`config.mk`:
```
export PLATFORM = asap7
export DESIGN_NAME = axis_uart_tx
export DESIGN_NICKNAME = d
export VERILOG_FILES = /design/src/rtl/uart_pkg.sv /design/src/rtl/uart_bit_timer.sv /design/src/rtl/axis_uart_tx.sv
export SDC_FILE = /design/constraint.sdc
export NUM_CORES = 1
export LEC_CHECK = 0
export ABC_AREA = 0
export BUFFER_PORTS_ARGS = -buffer_cell BUFx2_ASAP7_75t_R
export CAP_MARGIN = 15
export CORE_MARGIN = 2
export CORE_UTILIZATION = 60
export CORNER = WC
export CTS_BUF_LIST = BUFx16f_ASAP7_75t_R
export CTS_CLUSTER_DIAMETER = 10
export DETAILED_ROUTE_END_ITERATION = 8
export HOLD_SLACK_MARGIN = 10.0
export PLACE_DENSITY = 0.82
export SYNTH_ARGS = -nofsm -noshare
export SYNTH_HDL_FRONTEND = slang
export SYNTH_SLANG_ARGS = --single-unit
export TNS_END_PERCENT = 5
```
`constraint.sdc`:
```
# times in ps, capacitances in fF
create_clock -name clk -period 840 [get_ports clk]
set_input_delay 168 -clock clk [delete_from_list [all_inputs] [get_ports clk]]
set_output_delay 168 -clock clk [all_outputs]
set_load 1 [all_outputs]
```
`src/rtl/uart_pkg.sv`:
```
// Shared UART definitions: transmit FSM state encoding and line levels.
package uart_pkg;

  typedef enum logic [2:0] {
    IDLE,
    START,
    DATA,
    PARITY,
    STOP
  } uart_tx_state_e;

  localparam logic UART_IDLE_LEVEL  = 1'b1;
  localparam logic UART_START_LEVEL = 1'b0;

endpackage

```
`src/rtl/uart_bit_timer.sv`:
```
// Loadable bit-period down-counter. A load stores the period and starts the
// first bit; while run is high, bit_done pulses on the last cycle of every
// bit and the counter reloads from the stored period.
module uart_bit_timer #(
  parameter int WIDTH = 16
) (
  input  logic             clk,
  input  logic             rst,
  input  logic             load,
  input  logic [WIDTH-1:0] load_val,
  input  logic             run,
  output logic             bit_done
);

  logic [WIDTH-1:0] period_reg;
  logic [WIDTH-1:0] count_reg;

  assign bit_done = run && !load && (count_reg == WIDTH'(1));

  // Period capture on load, then count down and reload at each bit boundary.
  always_ff @(posedge clk) begin
    if (rst) begin
      period_reg <= '0;
      count_reg  <= '0;
    end else if (load) begin
      period_reg <= load_val;
      count_reg  <= load_val;
    end else if (run) begin
      if (count_reg == WIDTH'(1)) begin
        count_reg <= period_reg;
      end else begin
        count_reg <= count_reg - WIDTH'(1);
      end
    end
  end

endmodule

```
`src/rtl/axis_uart_tx.sv`:
```
// AXI-Stream to UART transmitter: start bit, DATA_WIDTH data bits LSB first,
// optional parity bit, STOP_BITS stop bits. The line idles high.
// Build option: define UART_TX_PARITY_EN to insert a parity bit after the
// data bits (even parity, or odd when PARITY_ODD=1).
module axis_uart_tx
  import uart_pkg::*;
#(
  parameter int DATA_WIDTH     = 8,
  parameter int PRESCALE_WIDTH = 16,
  parameter int STOP_BITS      = 1,
  parameter int PARITY_ODD     = 0
) (
  input  logic                      clk,
  input  logic                      rst,
  input  logic [DATA_WIDTH-1:0]     s_axis_tdata,
  input  logic                      s_axis_tvalid,
  output logic                      s_axis_tready,
  output logic                      txd,
  output logic                      busy,
  input  logic [PRESCALE_WIDTH-1:0] prescale
);

  localparam int CNT_W = $clog2(DATA_WIDTH + 1);

  uart_tx_state_e            state_reg, state_next;
  logic                      txd_reg, txd_next;
  logic                      busy_reg, busy_next;
  logic [DATA_WIDTH-1:0]     shift_reg, shift_next;
  logic [CNT_W-1:0]          bit_cnt_reg, bit_cnt_next;
  logic                      load;
  logic                      bit_done;
  logic [PRESCALE_WIDTH-1:0] prescale_eff;

  // A prescale of zero would never expire, so it runs as one cycle per bit.
  assign prescale_eff  = (prescale == '0) ? PRESCALE_WIDTH'(1) : prescale;
  assign s_axis_tready = (state_reg == IDLE) && !rst;
  assign txd           = txd_reg;
  assign busy          = busy_reg;

  uart_bit_timer #(
    .WIDTH(PRESCALE_WIDTH)
  ) u_bit_timer (
    .clk     (clk),
    .rst     (rst),
    .load    (load),
    .load_val(prescale_eff),
    .run     (state_reg != IDLE),
    .bit_done(bit_done)
  );

`ifdef UART_TX_PARITY_EN
  logic parity_reg;

  // Parity of the accepted word, captured at the handshake.
  always_ff @(posedge clk) begin
    if (rst) begin
      parity_reg <= 1'b0;
    end else if (load) begin
      parity_reg <= (^s_axis_tdata) ^ (PARITY_ODD != 0);
    end
  end
`else
  logic unused_parity_odd;
  assign unused_parity_odd = (PARITY_ODD != 0);
`endif

  // State, line and shifter registers; reset aborts any frame in flight.
  always_ff @(posedge clk) begin
    if (rst) begin
      state_reg   <= IDLE;
      txd_reg     <= UART_IDLE_LEVEL;
      busy_reg    <= 1'b0;
      shift_reg   <= '0;
      bit_cnt_reg <= '0;
    end else begin
      state_reg   <= state_next;
      txd_reg     <= txd_next;
      busy_reg    <= busy_next;
      shift_reg   <= shift_next;
      bit_cnt_reg <= bit_cnt_next;
    end
  end

  // Next state and next registered line level, decided at each bit boundary.
  always_comb begin
    state_next   = state_reg;
    txd_next     = txd_reg;
    busy_next    = busy_reg;
    shift_next   = shift_reg;
    bit_cnt_next = bit_cnt_reg;
    load         = 1'b0;
    case (state_reg)
      IDLE: begin
        txd_next  = UART_IDLE_LEVEL;
        busy_next = 1'b0;
        if (s_axis_tvalid && s_axis_tready) begin
          load       = 1'b1;
          shift_next = s_axis_tdata;
          state_next = START;
          txd_next   = UART_START_LEVEL;
          busy_next  = 1'b1;
        end
      end
      START: begin
        if (bit_done) begin
          state_next   = DATA;
          txd_next     = shift_reg[0];
          shift_next   = shift_reg >> 1;
          bit_cnt_next = CNT_W'(1);
        end
      end
      DATA: begin
        if (bit_done) begin
          if (bit_cnt_reg == CNT_W'(DATA_WIDTH)) begin
`ifdef UART_TX_PARITY_EN
            state_next = PARITY;
            txd_next   = parity_reg;
`else
            state_next   = STOP;
            txd_next     = UART_IDLE_LEVEL;
            bit_cnt_next = CNT_W'(1);
`endif
          end else begin
            txd_next     = shift_reg[0];
            shift_next   = shift_reg >> 1;
            bit_cnt_next = bit_cnt_reg + CNT_W'(1);
          end
        end
      end
`ifdef UART_TX_PARITY_EN
      PARITY: begin
        if (bit_done) begin
          state_next   = STOP;
          txd_next     = UART_IDLE_LEVEL;
          bit_cnt_next = CNT_W'(1);
        end
      end
`endif
      STOP: begin
        if (bit_done) begin
          if (bit_cnt_reg == CNT_W'(STOP_BITS)) begin
            state_next = IDLE;
            busy_next  = 1'b0;
          end else begin
            bit_cnt_next = bit_cnt_reg + CNT_W'(1);
          end
          txd_next = UART_IDLE_LEVEL;
        end
      end
      default: begin
        state_next = IDLE;
        txd_next   = UART_IDLE_LEVEL;
        busy_next  = 1'b0;
      end
    endcase
  end

endmodule

```
### Yosys cells after proc, flatten, opt, wreduce, memory -nomap -nowiden

Index checks and enable logic that the tools add are counted.

| word-level totals | value |
|---|---|
| register bits | 49 |
| output and inout port bits | 3 |
| word-level logic and storage cells | 75 |

| cells by class | value |
|---|---|
| add/subtract/negate cells | 2 |
| eq/ne operators | 14 |
| mux-type cells | 33 |
| bitwise gates (word level) | 1 |
| reductions and logical operators | 18 |

Operators by type and width:

| kind | number |
|---|---|
| $mux W16 | 4 |
| $mux W8 | 4 |
| $pmux W8 S3 | 1 |
| $mux W4 | 5 |
| $mux W3 | 6 |
| $eq A16 B1 Y1 const B | 1 |
| $logic_not A16 Y1 | 1 |
| $sub A16 B1 Y16 const B | 1 |
| $ne A2 B2 Y1 const B | 7 |
| $pmux W3 S4 | 1 |
| $pmux W4 S3 | 1 |
| $reduce_and A5 Y1 | 2 |
| $mux W1 | 9 |
| $reduce_bool A3 Y1 | 3 |
| $reduce_and A3 Y1 | 2 |
| $reduce_and A6 Y1 | 1 |
| $add A4 B1 Y4 const B | 1 |
| $eq A4 B1 Y1 const B | 1 |
| $eq A4 B4 Y1 const B | 1 |
| $logic_and A1 B1 Y1 | 4 |
| $pmux W1 S4 | 1 |
| $eq A3 B1 Y1 const B | 1 |
| $eq A3 B2 Y1 const B | 1 |
| $eq A3 B3 Y1 const B | 1 |
| other kinds (7) | 8 |

### Logic depth before layout (Yosys ltp)

Gate-level depths: netlist (run 1).

| logic depth | value |
|---|---|
| depth in word-level cells | 10 |
| gate-level depth with buffers | 8 |
| depth with buffers taken out | 5 |

### Modules after synthesis

From an unflattened synthesis (run 1), not the netlist that was laid out.

| unflattened totals | value |
|---|---|
| cell total of the unflattened synthesis | 358 |
| area total of the unflattened synthesis | 44.586 um2 |

By module, submodules not included:

| module | instances | cells each | area each (um2) | sequential area each (um2) |
|---|---|---|---|---|
| uart_bit_timer | 1 | 213 | 27.323 | 9.331 |
| axis_uart_tx | 1 | 145 | 17.263 | 4.957 |

### Worst setup path before layout (run 1)

OpenSTA, ideal clock, no wires.

| timing | value |
|---|---|
| kind | input -> output |
| start point | in rst |
| end point | out s_axis_tready |
| arrival time | 290.7 ps |
| required time | 672.0 ps |
| setup slack | 381.3 ps |
| stages on the path | 3 |
| buffers on the path | 1 |
| cell sequence | INVx1 BUFx2 AND2x2 |

| on the way | value |
|---|---|
| word-level cells in the longest chain between the ends | 2 |

Ends and longest elaborated chain:

| item | RTL line | text |
|---|---|---|
| start: declaration | axis_uart_tx.sv:14 | `input logic rst,` |
| $logic_not A1 Y1 | axis_uart_tx.sv:36 | `assign s_axis_tready = (state_reg == IDLE) && !rst;` |
| $logic_and A1 B1 Y1 | axis_uart_tx.sv:36 |  |
| end: declaration | axis_uart_tx.sv:17 | `output logic s_axis_tready,` |

Every way passes these cells.

### Worst setup path in the final report (run 1)

Ends and elaborated chain as after synthesis.

==> results of run 1 <==
[per-layer routing]
metal  vias to the layer above  routed length (um)  share of wire  track usage
M2                        1590                 303           0.38        0.147
M5                           0                  34          0.043       0.0200
M4                          27                  76          0.095       0.0180
M3                         181                 382           0.48        0.125
M7                           -                   0              0            0
M1                        1169                   -              -            -
M6                           0                   0              0            0
[report_power, final]
group | switching, mW | total (mW) | internal [mW] | leakage, nW
clock | 0.0204 | 0.0591 | 0.0387 | 43.1
sequential | 0.00936 | 0.0794 | 0.0699 | 134
combinational | 0.0371 | 0.0765 | 0.0391 | 336
total | 0.0668 | 0.215 | 0.148 | 514
[worst min path at each step]
| stage | from | end | slack, ps | cells past startpoint |
|---|---|---|---|---|
| floorplan | u_bit_timer.period_reg[3] | u_bit_timer.period_reg[3] | 74 | 1 |
| global placement | u_bit_timer.period_reg[3] | u_bit_timer.period_reg[3] | 76 | 1 |
| detailed placement | u_bit_timer.period_reg[0] | u_bit_timer.period_reg[0] | 78 | 1 |
| CTS | u_bit_timer.period_reg[0] | u_bit_timer.period_reg[0] | 78 | 1 |
| global route | u_bit_timer.period_reg[3] | u_bit_timer.period_reg[3] | 81 | 1 |
| finish | u_bit_timer.period_reg[0] | u_bit_timer.period_reg[0] | 78 | 1 |
[cell usage after synthesis (4+ instances only)]
master / number / share of area
OR2x2: 11 / 0.022
AND3x1: 14 / 0.028
AND4x1: 16 / 0.038
INVx1: 21 / 0.021
OA211x2: 22 / 0.059
BUFx6f: 5 / 0.017
AOI21x1: 11 / 0.030
AND2x2: 7 / 0.014
AND5x1: 5 / 0.014
NOR2x1: 8 / 0.016
OR4x1: 4 / 0.0095
OR3x1: 5 / 0.010
OAI21x1: 10 / 0.027
XNOR2x2: 4 / 0.015
DFFHQNx1: 49 / 0.33
XOR2x2: 9 / 0.033
BUFx2: 23 / 0.039
OA21x2: 11 / 0.026
AO21x1: 10 / 0.020
AOI211x1: 16 / 0.065
NAND2x1: 28 / 0.057
[final cells by class]
class	count	share of cell area
Clock inverter	1	0.00125
Clock buffer	6	0.0413
Inverter	21	0.0197
Sequential cell	49	0.307
Tap cell	60	0.0376
Multi-Input combinational cell	218	0.544
Timing Repair Buffer	31	0.0489
[cells by family after synthesis]
logic type / after synthesis / share of synthesized area
AOI/OAI and AO/OA: 93 / 0.270
xor gates and xnor gates: 13 / 0.0483
buffers and inverters: 51 / 0.0811
DFF: 49 / 0.331
and+or+nand+nor: 112 / 0.269
[layout by cell type, fill, tap and decap left out, types with 4 or more instances in the layout]
cell	n
NOR2x1	8
AND4x1	16
AND5x1	5
BUFx16f	6
INVx1	21
NAND2x1	28
OR2x2	11
AND2x2	7
XNOR2x2	4
AOI211x1	16
OR3x1	5
AOI21x1	11
OA211x2	22
AO21x1	10
DFFHQNx1	49
AND3x1	14
BUFx2	30
OAI21x1	10
OR4x1	4
XOR2x2	9
OA21x2	11
==> impl_metrics.json, run 1 <==
{
  "status": "finished clean",
  "dr.pass1.iters": 4,
  "holdBufCountCts": 0,
  "r2r-end": "u_bit_timer.count_reg[1]",
  "grt_max_degree": 34,
  "crit_fanout": 23,
  "dp.cells": 379,
  "postRouteAntennaNets": 0,
  "max_cap_viol_count": 0,
  "crit_slowest_cell": "BUFx2",
  "grt_pass1_vias": 2803,
  "drc": 0,
  "whs_ps": 77.8,
  "post-route-util": 0.682,
  "finalNetCount": 353,
  "clkTransAtPathRegs_ps": 16,
  "max_slew_margin": 0.394,
  "worstReg2RegStart": "state_reg[1]",
  "seqCellArea_um2": 14.3,
  "num_antenna_cells": 0,
  "insertion_delay_ps": 56,
  "cp-endpoint": "s_axis_tready",
  "overflow": 0,
  "critPathRequiredTime_ps": 672,
  "r2r_cells": 6,
  "fin_tns_setup_ps": 0,
  "slowest_delay_ps": 83,
  "row_count": 30,
  "fin_skew_ps": 3.17,
  "worst_slack_ps": 292,
  "core-area_um2": 68.2,
  "gp_congestion": 0.571,
  "dpl_cell_area_um2": 44.6,
  "h-tree-depth": 2,
  "final_cell_area_um2": 46.6,
  "die_h_um": 12.5,
  "hpwl_um": 576,
  "leakage_nw": 514,
  "synthesis.nets": 345,
  "cts_made_buffers": 5,
  "fp.dieW_um": 12.5,
  "cts-root-buf": "BUFx16f",
  "rsz0062_at_grt": "no",
  "maxSlewViolCount": 0,
  "p_total_mw": 0.215,
  "cts_buffer_depth": 2,
  "fin_cells": 386,
  "p_per_area_nw_per_um2": 4620,
  "critPathLaunchType": "input port",
  "synth-seq-cells": 49,
  "period_share": 0.653,
  "syn_inst": 318,
  "vias": 2967,
  "setup_viol": 0,
  "grt_pass1_wl_um": 1320,
  "yosys_warnings": 1,
  "vias_per_cell": 7.69,
  "multi_input_area_um2": 25.3,
  "cts_tree": "done",
  "path_delay_family": "buffers and inverters",
  "initial_core_util": 0.632,
  "ir_drop_v": 0.00185,
  "cp-startpoint": "rst",
  "io_buffers": 29,
  "nFillCells": 339,
  "synth_ff_type": "DFFHQNx1",
  "drive_above_1_share": 0.350,
  "timing_worst_setup_path_type": "input port to primary output",
  "hold_class": "register to register",
  "tightest_slew_ps": 194,
  "crit_buf_inv": 3,
  "layout_min_cycle_time_ps": 548,
  "cp.arrival_ps": 380,
  "drt_iter0_drc": 64,
  "synth-async-reset-ratio": 0,
  "syn2layout_area_growth_pct": 7.94,
  "grt.total_usage": 0.0640,
  "netlist_area_um2": 43.1,
  "wl_per_cell_um": 2.06,
  "syn_avg_cell_area_um2": 0.136,
  "wl_um": 796,
  "place_ws_ps": 277,
  "cts_resized": 0,
  "fmax_mhz": 1820,
  "cpMostUsedCell": "BUFx2",
  "cp-end-kind": "primary output",
  "cp_cell_sequence": "BUFx2, INVx1, AND2x2, BUFx2",
  "cts_setup_buffers": 0,
  "rrSetupSlack_ps": 332,
  "synth.yosys.seq_area_share": 0.331,
  "die_area_um2": 156,
  "synth_cell_types": 36,
  "io_pins": 30,
  "cp.depth": 4,
  "clock-sinks": 49,
  "hold_viol_final": 0
}
No activity file was read; power rests on OpenSTA's default activity.
==> run 2: changes to the inputs <==
- CORE_UTILIZATION: 60 -> 54
- PLACE_DENSITY: 0.82 -> 0.78
- clock period: 840 -> 470 ps (I/O delays scaled with it)
==> run 2 against run 1 <==
Effect of this change: combinational power rose by 90%; utilization is 5.7 points lower; routed wire length is 4.6% higher; sequential power is 75% higher; design area up 2.8%; die area up 7.5%; hold slack worse by 5.0 ps; non-clock buffer count up 17; count of clock-buffer cells in the layout is 1 lower; register-to-register slack got worse by 290 ps; sequential share of layout area is 0.83 points lower; via count is 2.7% higher; critical endpoint is now shift_reg[5]; largest cell class unchanged.
==> impl_metrics.json, run 2 (synthesized netlist as in run 1, its figures left out) <==
{
  "swShare": 0.322,
  "hold_viol_final": 0,
  "slowest_delay_ps": 90,
  "cts_tree": "done",
  "gp_congestion": 0.598,
  "dr_wl_m3_um": 419,
  "p_per_area_nw_per_um2": 8010,
  "maxSlewViolCount": 0,
  "io_pins": 30,
  "num_antenna_cells": 0,
  "tightest_slew_ps": 147,
  "pwr-share-seq": 0.363,
  "vias": 3048,
  "layout_min_cycle_time_ps": 428,
  "ir_drop_v": 0.00302,
  "fp.dieW_um": 12.9,
  "cp.arrival_ps": 473,
  "cts_buffer_depth": 2,
  "setup_viol": 0,
  "leakage_nw": 531,
  "p_total_mw": 0.383,
  "fmax_mhz": 2330,
  "max_cap_viol_count": 0,
  "dp.cells": 400,
  "wl_m2_um": 319,
  "critPathLaunchType": "register",
  "grt_pass1_vias": 2861,
  "post-route-util": 0.625,
  "cp_cell_sequence": "AND4x2, AND5x2, AO21x1, BUFx2, AND4x1, AOI211x1",
  "cts_setup_buffers": 0,
  "insertion_delay_ps": 58,
  "rsz0062_at_grt": "no",
  "core-area_um2": 76.5,
  "grt.total_usage": 0.0621,
  "cts_made_buffers": 5,
  "hpwl_um": 632,
  "initial_core_util": 0.564,
  "drive_above_1_share": 0.384,
  "timing_worst_setup_path_type": "register to register",
  "drc": 0,
  "grt_pass1_wl_um": 1380,
  "max_slew_margin": 0.542,
  "io_buffers": 29,
  "p_int_mw": 0.259,
  "worstHoldStart": "rst",
  "wl_um": 833,
  "overflow": 0,
  "crit_buf_inv": 1,
  "clkTransAtPathRegs_ps": 18,
  "layout_common_cells": "DFFHQNx1 (49), BUFx2 (45), NAND2x1 (28)",
  "die_h_um": 12.9,
  "cts_resized": 0,
  "combPwrFrac": 0.379,
  "period_share": 0.911,
  "fin_cells": 408,
  "layout_commonest_cell": "DFFHQNx1",
  "cp-startpoint": "u_bit_timer.count_reg[5]",
  "wl_per_cell_um": 2.04,
  "holdBufCountCts": 0,
  "clkPwrFrac": 0.258,
  "cts-root-buf": "BUFx16f",
  "h-tree-depth": 2,
  "cp-end-kind": "register",
  "fin_tns_setup_ps": 0,
  "syn2layout_area_growth_pct": 11.0,
  "critPathRequiredTime_ps": 515,
  "power.switching_mw": 0.123,
  "path_delay_family": "simple AND/OR/NAND/NOR gates",
  "row_count": 32,
  "fin_skew_ps": 3.79,
  "vias_per_cell": 7.47,
  "status": "finished clean",
  "drt_iter0_drc": 120,
  "die_area_um2": 167,
  "clock-sinks": 49,
  "grt_max_degree": 27,
  "hold_class": "input port to register",
  "crit_slowest_cell": "DFFHQNx1",
  "dr_wl_m4_um": 67,
  "dr.pass1.iters": 4,
  "postRouteAntennaNets": 0,
  "worstReg2RegStart": "u_bit_timer.count_reg[5]",
  "whs_ps": 72.8,
  "finalNetCount": 370,
  "crit_fanout": 6
}
==> run 2: layer usage <==
layer | share of wire | vias to the layer above | GRT usage
M7 | 0 | - | 0
M6 | 0 | 0 | 0
M5 | 0.032 | 0 | 0.0173
M4 | 0.080 | 29 | 0.0190
M3 | 0.50 | 143 | 0.124
M2 | 0.38 | 1672 | 0.141
M1 | - | 1204 | -
==> run 2: cell type report <==
type / count / area (um2)
Timing Repair Buffer: 48 / 3.57
Multi-Input combinational cell: 218 / 25.3
Inverter: 21 / 0.919
Fill cell: 403 / 28.7
Clock inverter: 3 / 0.262
Tap cell: 64 / 1.87
Clock buffer: 5 / 1.60
Sequential cell: 49 / 14.3
==> run 2: worst paths after layout <==
path / to / slack, ps / depth (start not counted)
hold reg to reg: u_bit_timer.period_reg[3] / 78 / 1
hold / removal: bit_cnt_reg[0] / 73 / 2
setup reg to reg: shift_reg[5] / 42 / 6
setup / recovery: shift_reg[5] / 42 / 6
==> run 2: per-stage QoR <==
stage	setup slack, ps	cell area [um2]
after CTS	40.6	47.9
after floorplan	69.6	43.1
after detailed placement	43.6	46.0
after global placement	47.5	46.0
after global routing	22.0	47.9
final	41.6	47.9
==> run 2: power by group through the flow <==
stage / registers [mW] / clock network [mW] / logic (mW)
after floorplan: 0.139 / 0 / 0.131
after global placement: 0.142 / 0 / 0.143
after detailed placement: 0.142 / 0 / 0.144
after CTS: 0.139 / 0.0991 / 0.145
after global routing: 0.140 / 0.103 / 0.152
final: 0.139 / 0.0990 / 0.145
